<file path="config.mk">
export PLATFORM = asap7
export DESIGN_NAME = multicycle_sequencer
export DESIGN_NICKNAME = d
export VERILOG_FILES = /design/src/rtl/core_pkg.sv /design/src/rtl/mem_wait_timer.sv /design/src/rtl/multicycle_sequencer.sv
export SDC_FILE = /design/constraint.sdc
export NUM_CORES = 1
export LEC_CHECK = 0
export BUFFER_PORTS_ARGS = -buffer_cell BUFx2_ASAP7_75t_R
export CAP_MARGIN = 10
export CORE_MARGIN = 2
export CORE_UTILIZATION = 60
export CORNER = TC
export CTS_CLUSTER_DIAMETER = 20
export DETAILED_ROUTE_END_ITERATION = 10
export HOLD_SLACK_MARGIN = 10.0
export PLACE_DENSITY_LB_ADDON = 0.12
export SYNTH_ARGS = -nofsm -noshare
export SYNTH_HDL_FRONTEND = slang
export SYNTH_SLANG_ARGS = --single-unit
</file>
<file path="constraint.sdc">
# times in ps, capacitances in fF
create_clock -name clk -period 820 [get_ports clk]
set_input_delay 41 -clock clk [delete_from_list [all_inputs] [get_ports clk]]
set_output_delay 41 -clock clk [all_outputs]
set_load 5 [all_outputs]
</file>
<file path="src/rtl/core_pkg.sv">
// Shared definitions for the RV32I multi-cycle control path: opcode classes,
// sequencer states and datapath select encodings.
package core_pkg;

   localparam logic [6:0] OP_R      = 7'b0110011;
   localparam logic [6:0] OP_I      = 7'b0010011;
   localparam logic [6:0] OP_LOAD   = 7'b0000011;
   localparam logic [6:0] OP_STORE  = 7'b0100011;
   localparam logic [6:0] OP_BRANCH = 7'b1100011;
   localparam logic [6:0] OP_JAL    = 7'b1101111;
   localparam logic [6:0] OP_JALR   = 7'b1100111;

   typedef enum logic [2:0] {
      S_FETCH,
      S_DECODE,
      S_EXEC,
      S_MEM,
      S_WB,
      S_FAULT
   } state_t;

   localparam logic [1:0] PC_PLUS4  = 2'b00;
   localparam logic [1:0] PC_BRANCH = 2'b01;
   localparam logic [1:0] PC_JAL    = 2'b10;
   localparam logic [1:0] PC_JALR   = 2'b11;

   localparam logic [1:0] ALU_ADD    = 2'b00;
   localparam logic [1:0] ALU_BRANCH = 2'b01;
   localparam logic [1:0] ALU_FUNCT  = 2'b10;

   localparam logic [1:0] JUMP_NONE = 2'b00;
   localparam logic [1:0] JUMP_JALR = 2'b01;
   localparam logic [1:0] JUMP_JAL  = 2'b10;

   // True for every opcode class the sequencer knows how to step through.
   function automatic logic op_known(input logic [6:0] op);
      return (op == OP_R)      || (op == OP_I)   || (op == OP_LOAD) ||
             (op == OP_STORE)  || (op == OP_BRANCH) ||
             (op == OP_JAL)    || (op == OP_JALR);
   endfunction

endpackage

</file>
<file path="src/rtl/mem_wait_timer.sv">
// Counts consecutive unanswered memory-request cycles; expired flags the
// cycle in which the count has reached WAIT_LIMIT and the request is still
// unanswered.
module mem_wait_timer #(
   parameter int WAIT_LIMIT = 255
) (
   input  logic clk,
   input  logic rst,
   input  logic clear,
   input  logic count_en,
   output logic expired
);

   localparam int CW = (WAIT_LIMIT > 0) ? $clog2(WAIT_LIMIT + 1) : 1;
   localparam logic [CW-1:0] LIMIT = CW'(WAIT_LIMIT);

   logic [CW-1:0] count_q, count_d;

   assign expired = count_en && (count_q == LIMIT);

   // Next count: clear wins; otherwise advance on each waiting cycle below the limit.
   always_comb begin
      count_d = count_q;
      if (clear)
         count_d = '0;
      else if (count_en && !expired)
         count_d = count_q + 1'b1;
   end

   // Count register with synchronous reset.
   always_ff @(posedge clk) begin
      if (rst)
         count_q <= '0;
      else
         count_q <= count_d;
   end

endmodule

</file>
<file path="src/rtl/multicycle_sequencer.sv">
// Multi-cycle RV32I instruction sequencer: steps each instruction through
// fetch/decode/execute/memory/writeback and drives datapath enables.
//
// state    | meaning
// ---------+-----------------------------------------------------------
// S_FETCH  | instruction read from memory at PC, IR loaded on ready
// S_DECODE | opcode latched into op_q and classified
// S_EXEC   | ALU operation; branches retire here
// S_MEM    | data load/store at ALU address; stores retire here
// S_WB     | register writeback and PC update
// S_FAULT  | illegal opcode or memory timeout; held until reset
module multicycle_sequencer
   import core_pkg::*;
#(
   parameter int WAIT_LIMIT = 255
) (
   input  logic       clk,
   input  logic       rst,
   input  logic [6:0] opcode,
   input  logic       branch_taken,
   input  logic       mem_ready,
   output logic       mem_req,
   output logic       mem_is_fetch,
   output logic       mem_write,
   output logic       ir_write,
   output logic       pc_write,
   output logic [1:0] pc_sel,
   output logic [1:0] alu_op,
   output logic       alu_src,
   output logic [1:0] jump,
   output logic       mem_to_reg,
   output logic       reg_write,
   output logic       instr_done,
   output logic       fault
);

   state_t     state_q, state_d;
   logic [6:0] op_q, op_d;
   logic       wait_en, wait_expired;

   // Only FETCH and MEM hold a memory request open; those are the waiting cycles.
   assign wait_en = ((state_q == S_FETCH) || (state_q == S_MEM)) && !mem_ready;

   mem_wait_timer #(.WAIT_LIMIT(WAIT_LIMIT)) u_wait (
      .clk      (clk),
      .rst      (rst),
      .clear    (state_d != state_q),
      .count_en (wait_en),
      .expired  (wait_expired)
   );

   // Next-state and opcode latch; a ready response beats the timeout.
   always_comb begin
      state_d = state_q;
      op_d    = op_q;
      case (state_q)
         S_FETCH: begin
            if (mem_ready)         state_d = S_DECODE;
            else if (wait_expired) state_d = S_FAULT;
         end
         S_DECODE: begin
            op_d    = opcode;
            state_d = op_known(opcode) ? S_EXEC : S_FAULT;
         end
         S_EXEC: begin
            if (op_q == OP_BRANCH)                           state_d = S_FETCH;
            else if ((op_q == OP_LOAD) || (op_q == OP_STORE)) state_d = S_MEM;
            else                                              state_d = S_WB;
         end
         S_MEM: begin
            if (mem_ready)         state_d = (op_q == OP_LOAD) ? S_WB : S_FETCH;
            else if (wait_expired) state_d = S_FAULT;
         end
         S_WB:    state_d = S_FETCH;
         S_FAULT: state_d = S_FAULT;
         default: state_d = S_FAULT;
      endcase
   end

   // State and latched opcode registers; reset aborts any instruction in flight.
   always_ff @(posedge clk) begin
      if (rst) begin
         state_q <= S_FETCH;
         op_q    <= '0;
      end else begin
         state_q <= state_d;
         op_q    <= op_d;
      end
   end

   // Datapath controls decoded from state and op_q; all forced low during reset.
   always_comb begin
      mem_req      = 1'b0;
      mem_is_fetch = 1'b0;
      mem_write    = 1'b0;
      ir_write     = 1'b0;
      pc_write     = 1'b0;
      pc_sel       = PC_PLUS4;
      alu_op       = ALU_ADD;
      alu_src      = 1'b0;
      jump         = JUMP_NONE;
      mem_to_reg   = 1'b0;
      reg_write    = 1'b0;
      instr_done   = 1'b0;
      fault        = 1'b0;
      if (!rst) begin
         case (state_q)
            S_FETCH: begin
               mem_req      = 1'b1;
               mem_is_fetch = 1'b1;
               ir_write     = mem_ready;
            end
            S_EXEC: begin
               alu_src = (op_q == OP_I) || (op_q == OP_LOAD) ||
                         (op_q == OP_STORE) || (op_q == OP_JALR);
               if ((op_q == OP_R) || (op_q == OP_I)) alu_op = ALU_FUNCT;
               else if (op_q == OP_BRANCH)            alu_op = ALU_BRANCH;
               if (op_q == OP_BRANCH) begin
                  pc_write   = 1'b1;
                  pc_sel     = branch_taken ? PC_BRANCH : PC_PLUS4;
                  instr_done = 1'b1;
               end
            end
            S_MEM: begin
               mem_req   = 1'b1;
               mem_write = (op_q == OP_STORE);
               if (mem_ready && (op_q == OP_STORE)) begin
                  pc_write   = 1'b1;
                  instr_done = 1'b1;
               end
            end
            S_WB: begin
               reg_write  = 1'b1;
               pc_write   = 1'b1;
               instr_done = 1'b1;
               mem_to_reg = (op_q == OP_LOAD);
               if (op_q == OP_JAL) begin
                  jump   = JUMP_JAL;
                  pc_sel = PC_JAL;
               end else if (op_q == OP_JALR) begin
                  jump   = JUMP_JALR;
                  pc_sel = PC_JALR;
               end
            end
            S_FAULT: fault = 1'b1;
            default: ;
         endcase
      end
   end

endmodule

</file>
## Word level (Yosys, flattened, before mapping)

Cells that the tools add are included.

- Register bits after elaboration: 18
- Bits of input ports: 11
- Output and inout bits: 16
- Logic and storage cells: 88

- $add $sub $neg: 1
- Equal/unequal tests: 21
- Muxes and demuxes: 42
- Reduce and logical (&&, ||, !) cells: 21

Operators with widths:

| operator | number |
|---|---|
| equality test 7 bit (second input constant) | 6 |
| equality test 7 x 6 -> 1 bit (second input constant) | 4 |
| two-way mux 1 bit | 23 |
| two-way mux 3 bit | 7 |
| two-way mux 2 bit | 9 |
| one-hot mux 3 bit (5 select lines) | 1 |
| equality test 7 x 2 -> 1 bit (second input constant) | 2 |
| equality test 7 x 5 -> 1 bit (second input constant) | 2 |
| logical OR 1 bit | 12 |
| adder 8 x 1 -> 8 bit (second input constant) | 1 |
| equality test 8 bit (second input constant) | 1 |
| equality test 3 x 2 -> 1 bit (second input constant) | 2 |
| equality test 3 bit (second input constant) | 2 |
| logical AND 1 bit | 4 |
| one-hot mux 2 bit (2 select lines) | 1 |
| OR reduction 2 bit | 2 |
| equality test 3 x 1 -> 1 bit (second input constant) | 1 |
| zero test 3 bit | 1 |
| != test 3 bit | 1 |
| one-hot mux 1 bit (3 select lines) | 1 |
| zero test 1 bit | 2 |

## Depth between registers and ports, before layout

Gate-level depths: netlist of run 1.

- Depth after elaboration: 11
- Mapped depth: 7
- Mapped depth without buffers: 5

## By module

From an unflattened synthesis of run 1, not the netlist that was laid out.

- Cells, all modules: 154
- Area, all modules: 18.342 um^2

Modules (own cells, without submodules):

| module | instances | cells an instance | area an instance (um^2) |
|---|---|---|---|
| multicycle_sequencer | 1 | 107 | 12.043 |
| mem_wait_timer | 1 | 47 | 6.299 |

## Least setup slack after synthesis of run 1

No wires, ideal clock.

- Path kind: register to output
- Start: register state_q[1]
- End: output pc_write
- Arrival time: 284.4 ps
- Setup slack: 494.6 ps
- Cell stages (with the launch flop): 7
- Path through: DFFHQNx1 INVx1 AND3x1 AND3x1 OR2x2 AO21x1 BUFx2

- Word-level cells in the longest chain between the ends: 3
- Elaborated cells on any way between the ends: 5
- Classes of those cells: 3 x eq/ne; 2 x mux

RTL lines:

| element | line | RTL |
|---|---|---|
| start, declared | multicycle_sequencer.sv:37 | `state_t state_q, state_d;` |
| start signal, assigned | multicycle_sequencer.sv:86 | `state_q <= state_d;` |
| equality test 3 bit / equality test 3 x 2 -> 1 bit (equally long branches) | n/a |  |
| one-hot mux 1 bit (3 select lines) (*) | n/a |  |
| two-way mux 1 bit (*) | n/a |  |
| end, declared | multicycle_sequencer.sv:26 | `output logic pc_write,` |

Every way passes the cells marked *; elsewhere a longest branch is shown, timed or not.

## Worst setup path in the final report of run 1

- Start: register state_q[1]
- End: output instr_done

- Word-level cells in the longest chain between the ends: 3
- Elaborated cells on any way between the ends: 5
- Classes of those cells: 3 x eq/ne; 2 x mux

RTL lines:

| element | line | RTL |
|---|---|---|
| equality test 3 bit / equality test 3 x 2 -> 1 bit (equally long branches) | multicycle_sequencer.sv:107 | `case (state_q)` |
| one-hot mux 1 bit (3 select lines) (*) | multicycle_sequencer.sv:107 |  |
| two-way mux 1 bit (*) | multicycle_sequencer.sv:106 | `if (!rst) begin` |
| end, declared | multicycle_sequencer.sv:33 | `output logic instr_done,` |

Marks and branches as above.

==> metrics.md, run 1 <==
| Metric | Value |
|---|---|
| Outcome | `completed` |
| Maximum vdd ir drop | `1.80 mV` |
| Startpoint Class | `flip-flop` |
| WL final | `353 um` |
| Final HPWL DP | `286 um` |
| Initial DRC Count | `16` |
| Max-cap violation count | `0` |
| Max-slew violation count | `0` |
| Die extent in y | `9.52 um` |
| Final Skew | `3.17 ps` |
| Final worst path period need | `378 ps` |
| Die X | `9.52 um` |
| Post-synth ARST share | `0%` |
| Grt total ovfl | `0` |
| Leak | `18.5 nW` |
| Die ar. | `90.7 sq um` |
| CTS tree | `built` |
| Most frequent cells in the layout | `BUFx2 (30), DFFHQNx1 (18), AND3x1 (16), INVx1 (12), NAND2x1 (12)` |
| Routed Antenna Nets | `0` |
| Internal | `0.0000389 W` |
| Global-route total usage across every layer | `4.78%` |
| Post-Syn Instances | `147` |
| Clock latency on the worst-skew pair | `45 ps` |
| CTS H-tree depth | `1` |
| Synth unique cells | `31` |
| Post-Route Setup TNS | `0 ps` |
| Cell Pwr Density | `2740 mW/mm^2` |
| Gpl congestion | `0.523` |
| CP max FO | `14` |
| Combinational share of power | `25.3%` |
| Bufs on Longest Clock Path | `2` |
| Post-Layout Cell Count | `206` |
| # DRC | `0` |
| Total power | `0.0000567 W` |
| Clock Sinks | `18` |
| Critical Path Sink Type | `output port` |
| Seq/Total Area, Yosys | `28.7%` |
| RSZ-0062 raised after global routing | `false` |
| Final setup vio count | `0` |
| Switch share | `31.4%` |
| Final period util | `46.1%` |
| #FFs+latches synth | `18` |
| Mapped Avg Cell Area | `0.125 sq um` |
| DP Cell Count | `202` |
| DR vias | `1423` |
| Clock-pin slew on the worst setup and hold paths | `29 ps` |
| Initial Util | `65.4%` |
| Fin. Hold Viols | `0` |
| Vias in the first global route | `1274` |
| Clock root cell | `BUFx2` |
| Port-buffer cells | `26` |
| Final WS setup | `442 ps` |
| Max frequency | `2650 MHz` |
| Global-route wire length before repair | `579 um` |
| Diodes inserted | `0` |
| FP Rows | `19` |
| Clock power frac | `20.2%` |
| Num ports | `27` |
| Class of the worst hold path | `in2reg` |
| Synthesized Nets | `158` |
| Sequential Power Share | `54.4%` |
| Post-cts sizing count | `0` |
| Kind of critical path | `reg2out` |
| Ys Warns | `1` |
| Worst Tran Pin Value | `118 ps` |
| Drt via density | `6.91` |
| Slew headroom | `63.2%` |
| Setup Buffers After CTS | `0` |
| Area grow syn2layout | `13.2%` |
| Pre-Repair DR Iteration Count | `3` |
| Share of layout cells above drive strength 1 | `47.6%` |
| Net count, final | `181` |
| Synthesized cell area | `18.3 sq um` |
| CTS buffer count | `3` |
| Main synth FF type | `DFFHQNx1` |
| Pre-CTS setup slack | `498 ps` |
| WP data arrival | `337 ps` |
| Required time of the critical path | `779 ps` |
| Wire per inst | `1.71 um` |
| Pin count of the biggest net entering global routing | `16` |
| Most common cell after layout, fill and taps aside | `BUFx2` |
| Core area | `28.0 sq um` |
| Psw | `0.0000178 W` |
kinds of logic (layout without fill, tap and decap cells):
kind of cell | after synthesis | after routing | share of synthesized area [%]
xor gates and xnor gates | 8 | 8 | 7.01
buffers and inverters | 21 | 42 | 7.64
DFF | 18 | 18 | 28.7
AOI/OAI and AO/OA | 27 | 27 | 17.6
and+or+nand+nor | 73 | 73 | 39.1
final cells by class:
type / instances / area (sq um)
clock buffers: 3 / 0.219
flip-flops and latches: 18 / 5.25
well taps: 38 / 1.11
fillers: 156 / 7.25
repair buffers: 27 / 1.97
multi-input cells: 108 / 11.7
inverters: 12 / 0.525
layer usage:
layer / vias to the layer above / GRT usage [%] / share of wire [%] / wire length, um
M5: 0 / 1.28 / 3.1 / 11
M4: 18 / 2.08 / 11 / 38
M2: 749 / 10.9 / 39 / 136
M1: 577 / - / - / -
M3: 79 / 8.97 / 48 / 168
M6: 0 / 0 / 0 / 0
M7: - / 0 / 0 / 0
registers in the layout, summed over array words and instances (netlist names):
signal,count
u_wait.count_q,8
op_q,7
state_q,3
worst max-delay path: stages, from the launching register on:
cell and delay, ps:
DFFHQNx1 95, INVx1 51, AND3x1 48, AND3x1 31
OR2x2 20, AO21x1 17, BUFx2 29
through the flow:
| step | util (%) | hold WS [ps] | instance area [sq um] |
|---|---|---|---|
| finish | 74.1 | 21.5 | 20.7 |
| global route | 74.1 | 19.3 | 20.7 |
| CTS | 74.1 | 21.3 | 20.7 |
| detailed placement | 73.1 | 59.6 | 20.4 |
| global placement | 73.1 | 59.4 | 20.4 |
| floorplan | - | 35.7 | 18.3 |
synthesized netlist by cell type, drive strengths merged, types with 2 or more instances:
cell type | number | share of area (%)
OA21 | 7 | 3.9
NOR2 | 6 | 2.9
AOI21 | 2 | 1.3
BUF | 9 | 4.8
OAI21 | 2 | 1.3
NAND2 | 12 | 5.7
AO22 | 2 | 1.4
INV | 12 | 2.9
DFFHQN | 18 | 29
AND5 | 2 | 1.3
OR2 | 2 | 1.1
AND4 | 13 | 8.0
AND3 | 16 | 7.6
OA211 | 10 | 6.4
XNOR2 | 2 | 1.8
AO21 | 2 | 0.96
XOR2 | 6 | 5.3
OR4 | 5 | 3.2
AND2 | 6 | 3.2
OR5 | 2 | 1.4
OR3 | 8 | 3.8
worst paths after layout:
path | start | cells after the start | end | slack, ps
worst min register to register | u_wait.count_q[7] | 2 | u_wait.count_q[7] | 67
worst max register to register | state_q[1] | 5 | u_wait.count_q[1] | 496
worst max-delay path | state_q[1] | 6 | instr_done | 442
worst min-delay path | rst | 3 | state_q[0] | 21
power by group through the flow:
stage,Combinational (W),Sequential [W],Clock [W]
6_report,0.0000144,0.0000309,0.0000115
5_1_grt,0.0000150,0.0000310,0.0000123
4_1_cts,0.0000144,0.0000308,0.0000116
3_5_place_dp,0.0000143,0.0000320,0
3_3_place_gp,0.0000141,0.0000319,0
2_1_floorplan,0.0000133,0.0000309,0
timing repair:
action / 4_1_cts / 5_1_grt
endpoints found under the hold margin: 2 / 0
endpoints found under the setup margin: 0 / 0
hold buffers: 1 / 0
Note: power is estimated with default switching activity, not from simulation.
==> run 2, diff against run 1 <==
Settings changed: CORE_UTILIZATION 60 to 50.
Clock period 820 ps to 329 ps, I/O delays scaled along.
==> metrics.md, run 2 (synthesis results as in run 1) <==
| Metric | Value |
|---|---|
| Outcome | `completed` |
| Diodes inserted | `0 (unchanged)` |
| Class of the worst hold path | `in2reg` |
| WP buf/inv | `1 (-1)` |
| Post-Route Setup TNS | `0 ps (unchanged)` |
| Drt via density | `6.65 (-3.7%)` |
| Setup Buffers After CTS | `0 (unchanged)` |
| Wl on M2 | `158 um (+16%)` |
| Global-route wire length before repair | `627 um (+8.3%)` |
| Final period util | `94.9%` |
| Share of layout cells above drive strength 1 | `51.9% (+4.3 points)` |
| Required time of the critical path | `313 ps (-466 ps)` |
| Worst path depth | `6 (unchanged)` |
| Clock root cell | `BUFx2` |
| Pin count of the biggest net entering global routing | `16 (unchanged)` |
| WL final | `387 um (+9.6%)` |
| Clock Sinks | `18 (unchanged)` |
| Most common cell after layout, fill and taps aside | `BUFx2` |
| Routed Antenna Nets | `0 (unchanged)` |
| # DRC | `0 (unchanged)` |
| Clock latency on the worst-skew pair | `46 ps (about the same)` |
| Startpoint Class | `flip-flop` |
| CTS H-tree depth | `1 (unchanged)` |
| Initial Util | `53.9% (-12 points)` |
| Total power | `0.000152 W (+170%)` |
| Kind of critical path | `reg2out` |
| DP Cell Count | `210 (+4.0%)` |
| Critical Path Sink Type | `output port` |
| WP data arrival | `296 ps (-41 ps)` |
| Largest register FFs | `8 (unchanged)` |
| Global-route total usage across every layer | `4.74% (-0.045 points)` |
| Final hold slack | `12.3 ps (-9.22 ps)` |
| Initial DRC Count | `32 (+16)` |
| Hold Path Depth | `4 (+1)` |
| Max-slew violation count | `0 (unchanged)` |
| Leak | `19.9 nW (+7.8%)` |
| Gpl congestion | `0.536 (+2.5%)` |
| Slowest CP cell | `DFFHQNx1` |
| Grt total ovfl | `0 (unchanged)` |
| Fill count | `196 (+26%)` |
| Final Skew | `3.72 ps (+0.546 ps)` |
| Pre-Repair DR Iteration Count | `4 (+1)` |
| Most frequent cells in the layout | `BUFx2 (38), DFFHQNx1 (17), AND3x1 (16), INVx1 (12), NAND2x1 (12)` |
| CTS buffer count | `3 (unchanged)` |
| FF-to-FF path depth | `6 (+1)` |
| Port-buffer cells | `26 (unchanged)` |
| M4 WL | `34 um (-11%)` |
| Register with the most flip-flops | `u_wait.count_q` |
| Cell Chain, Critical Path | `NOR2x1 > AND4x1 > AND2x2 > AND3x1 > OA211x2 > BUFx2` |
| Net count, final | `193 (+6.6%)` |
| Clock-pin slew on the worst setup and hold paths | `32 ps (+3 ps)` |
| Die ar. | `101 sq um (+11%)` |
| Final setup vio count | `0 (unchanged)` |
| Slew headroom | `64.0% (+0.82 points)` |
| Maximum vdd ir drop | `2.02 mV (+12%)` |
| Max-cap violation count | `0 (unchanged)` |
| FP Rows | `21 (+2)` |
| CP max FO | `6 (-8)` |
| Die X | `10.1 um (+5.5%)` |
| Post-Layout Cell Count | `223 (+8.3%)` |
| Area grow syn2layout | `19.7%` |
| Bufs on Longest Clock Path | `2 (unchanged)` |
| Worst Tran Pin Value | `115 ps (-2.62 ps)` |
| CTS tree | `built` |
| Fin. Hold Viols | `0 (unchanged)` |
| Vias in the first global route | `1340 (+5.2%)` |
| Wire per inst | `1.74 um (+1.3%)` |
| Final HPWL DP | `295 um (+3.1%)` |
| Die extent in y | `10.1 um (+5.5%)` |
| Largest registers | `u_wait.count_q: 8 flops, op_q: 7 flops, state_q: 3 flops` |
| DR vias | `1484 (+4.3%)` |
| Max incr delay on CP | `79 ps (-16 ps)` |
| Final worst path period need | `312 ps` |
| Routed M3 length | `188 um (+12%)` |
| Num ports | `27 (unchanged)` |
| Cell Pwr Density | `6910 mW/mm^2 (+150%)` |
| Max frequency | `3200 MHz` |
| RSZ-0062 raised after global routing | `false` |
| Top delay family on crit path | `simple AND/OR/NAND/NOR gates` |
| Core area | `34.0 sq um (+21%)` |
## run 2: path summary, 6_finish.rpt
kind                             to  slack [ps]               from
hold / removal           state_q[0]          12                rst
setup reg to reg  u_wait.count_q[7]          47         state_q[0]
setup / recovery          pc_sel[0]          17            op_q[5]
hold reg to reg   u_wait.count_q[7]          69  u_wait.count_q[7]
## run 2: worst register-to-register path: cells and delay by family (launching register included)
family	cells	stage delay, ps
DFF	1	61
and+or+nand+nor	4	143
buffers and inverters	2	67
## run 2: stage by stage
step | instance area, sq um | setup WS (ps) | utilization (%)
6_report | 21.9 | 16.8 | 64.5
5_1_grt | 21.9 | 4.57 | 64.5
4_1_cts | 21.9 | 10.1 | 64.4
3_5_place_dp | 20.9 | 50.3 | 61.5
3_3_place_gp | 20.9 | 51.4 | 61.5
2_1_floorplan | 18.3 | 28.1 | -
## run 2: what timing repair did
item | CTS | global route
resized for setup | 0 | 1
hold buffers | 9 | 0
endpoints found under the hold margin | 9 | 0
endpoints found under the setup margin | 0 | 2
## run 2: layout make-up
class | count | area, sq um | area share (%)
inverter | 12 | 0.525 | 2.40
clock buffer | 4 | 0.335 | 1.53
sequential | 18 | 5.26 | 24.0
multi-input combinational | 108 | 11.7 | 53.2
tap | 42 | 1.22 | 5.59
timing repair buffer | 39 | 2.90 | 13.2
## run 2: per-layer routing
layer | vias up | GRT usage [%] | share of wire (%)
M7 | - | 0 | 0
M4 | 17 | 1.98 | 8.8
M5 | 0 | 1.12 | 1.6
M6 | 0 | 0 | 0
M3 | 77 | 9.37 | 49
M2 | 788 | 10.5 | 41
M1 | 602 | - | -
## run 2: where the power goes
group / switching, W / internal, W
Sequential: 0.00000540 / 0.0000700
Combinational: 0.0000208 / 0.0000194
Clock: 0.0000209 / 0.0000150
Total: 0.0000471 / 0.000104
==> run 3, diff against run 2 <==
Settings changed: REMOVE_ABC_BUFFERS set to 1.
==> metrics.md, run 3 (synthesis results as in run 1) <==
| Metric | Value |
|---|---|
| Reg-to-reg startpoint | `op_q[3]` |
| Pin count of the biggest net entering global routing | `16 (unchanged)` |
| Pre-CTS setup slack | `33.0 ps (-17.3 ps)` |
| Fill count | `187 (-4.6%)` |
| Internal | `0.000105 W (about the same)` |
| Final hold slack | `17.2 ps (+4.93 ps)` |
| Cell Chain, Critical Path | `BUFx3 > INVx1 > AND5x1 > NAND2x1 > INVx1 > AO21x1 > BUFx2` |
| Area grow syn2layout | `20.1%` |
| Critical Path Sink Type | `output port` |
| Die X | `10.1 um (unchanged)` |
| Share of layout cells above drive strength 1 | `52.2% (+0.26 points)` |
| Final setup vio count | `0 (unchanged)` |
| FP Rows | `21 (unchanged)` |
| Gpl congestion | `0.499 (-7.0%)` |
| Diodes inserted | `0 (unchanged)` |
| Storage cell area | `5.26 sq um (unchanged)` |
| Final WS setup | `17.9 ps (+1.08 ps)` |
| Max incr delay on CP | `62 ps (-17 ps)` |
| Initial Util | `53.9% (unchanged)` |
| Beginning of the critical path | `state_q[0]` |
| Final period util | `94.6% (-0.33 points)` |
| Clock power frac | `23.2% (-0.5 points)` |
| Outcome | `completed` |
| Combinational share of power | `26.6% (about the same)` |
| Bufs on Longest Clock Path | `2 (unchanged)` |
| Maximum vdd ir drop | `1.90 mV (-6.1%)` |
| CP max FO | `10 (+4)` |
| Leak | `20.0 nW (+0.35%)` |
| RR Endpoint | `u_wait.count_q[4]` |
| Num ports | `27 (unchanged)` |
| Kind of critical path | `reg2out` |
| Hold Crit Start | `opcode[4]` |
| Post-Route Setup TNS | `0 ps (unchanged)` |
| Largest registers | `u_wait.count_q: 8 flops, op_q: 7 flops, state_q: 3 flops` |
| Setup Buffers After CTS | `0 (unchanged)` |
| Final HPWL DP | `285 um (-3.6%)` |
| Die ar. | `101 sq um (unchanged)` |
| DR vias | `1457 (-1.8%)` |
| Clock latency on the worst-skew pair | `45 ps (about the same)` |
| WL final | `366 um (-5.4%)` |
| CTS H-tree depth | `1 (unchanged)` |
| Cell Pwr Density | `6840 mW/mm^2 (-1.1%)` |
| CP endpoint | `instr_done` |
| Class of the worst hold path | `in2reg` |
| Core area | `34.0 sq um (unchanged)` |
| Max-cap violation count | `0 (unchanged)` |
| Sequential Power Share | `50.1% (+0.3 points)` |
| WP data arrival | `295 ps (about the same)` |
| FF-to-FF path depth | `5 (-1)` |
| Final worst path period need | `311 ps (-1.08 ps)` |
| Most frequent cells in the layout | `BUFx2 (39), DFFHQNx1 (17), AND3x1 (16), INVx1 (12), NAND2x1 (12)` |
| Pre-Repair DR Iteration Count | `3 (-1)` |
| RSZ-0062 raised after global routing | `false` |
| Global-route wire length before repair | `603 um (-3.8%)` |
| Startpoint Class | `flip-flop` |
| CTS buffer count | `3 (unchanged)` |
| Register with the most flip-flops | `u_wait.count_q` |
| Multi-input gate area | `11.7 sq um (unchanged)` |
| Largest register FFs | `8 (unchanged)` |
| Port-buffer cells | `26 (unchanged)` |
| Global-route total usage across every layer | `4.46% (-0.28 points)` |
| Slowest CP cell | `DFFHQNx1` |
| Fin. Hold Viols | `0 (unchanged)` |
| DP Cell Count | `210 (unchanged)` |
| Initial DRC Count | `47 (+47%)` |
| Wire per inst | `1.63 um (-5.8%)` |
| CTS tree | `built` |
| Drt via density | `6.50 (-2.3%)` |
| Post-Route Utilization | `64.7% (+0.21 points)` |
| Final Skew | `3.99 ps (+0.276 ps)` |
| Switch share | `30.5% (-0.58 points)` |
| Max-slew violation count | `0 (unchanged)` |
| Max frequency | `3210 MHz (+0.35%)` |
| Vias in the first global route | `1331 (-0.67%)` |
| Slew headroom | `64.5% (+0.55 points)` |
| Psw | `0.0000459 W (-2.6%)` |
| Grt total ovfl | `0 (unchanged)` |
| Required time of the critical path | `313 ps (about the same)` |
| Post-Layout Cell Count | `224 (+0.45%)` |
| Worst Tran Pin Value | `113 ps (-1.77 ps)` |
| Reg2Reg Setup Slack | `32 ps (-15 ps)` |
| Clock Sinks | `18 (unchanged)` |
| Clock-pin slew on the worst setup and hold paths | `32 ps (about the same)` |
| Routed Antenna Nets | `0 (unchanged)` |
| Most common cell after layout, fill and taps aside | `BUFx2` |
| Die extent in y | `10.1 um (unchanged)` |
| Cell mode on critical path | `INVx1` |
| Net count, final | `194 (+0.52%)` |
| # DRC | `0 (unchanged)` |
| Clock root cell | `BUFx2` |
run 3: cell count changes in the layout (fill, tap and decap cells not counted):
cell / previous run / this run
BUFx2: 38 / 39
run 3: how the worst min path moves through the flow:
stage | end | depth (start not counted)
finish | op_q[4] | 3
floorplan | state_q[0] | 1
global placement | state_q[2] | 2
global route | op_q[0] | 3
detailed placement | state_q[0] | 2
CTS | state_q[2] | 4
run 3: layout make-up:
| class | count | area share [%] |
|---|---|---|
| tap | 42 | 5.57 |
| clock buffer | 4 | 1.53 |
| multi-input combinational | 108 | 53.1 |
| inverter | 12 | 2.39 |
| sequential | 18 | 23.9 |
| timing repair buffer | 40 | 13.5 |
run 3: per-layer routing:
metal  routed length, um  vias to the layer above  GRT usage [%]
M2                   161                      763           10.7
M4                    32                       13           1.74
M1                     -                      604              -
M6                     0                        0              0
M5                     9                        0           1.25
M7                     0                        -              0
M3                   162                       77           8.01
run 3: power by group through the flow:
stage	clock network, W	registers (W)	logic [W]
6_report	0.0000350	0.0000754	0.0000400
5_1_grt	0.0000381	0.0000757	0.0000419
4_1_cts	0.0000357	0.0000753	0.0000399
3_5_place_dp	0	0.0000781	0.0000380
3_3_place_gp	0	0.0000780	0.0000380
2_1_floorplan	0	0.0000788	0.0000284
run 3: repair_timing:
action / in CTS / in global routing
hold buffers: 9 / 1
endpoints found under the hold margin: 9 / 2
setup endpoints to repair: 0 / 1
resized for setup: 0 / 1
run 3: through the flow:
step | power, W | area, sq um
after global placement | 0.000116 | 20.9
after floorplan | 0.000107 | 17.4
after CTS | 0.000151 | 21.9
final | 0.000150 | 22.0
after global routing | 0.000156 | 22.0
after detailed placement | 0.000116 | 20.9
run 3: worst max-delay path: cells and delay by family (launching register included):
kind                   cells  cell delay [ps]
buffers and inverters      4              105
AO/OA/AOI/OAI              1               22
flip-flops                 1               62
AND/OR/NAND/NOR            2               58
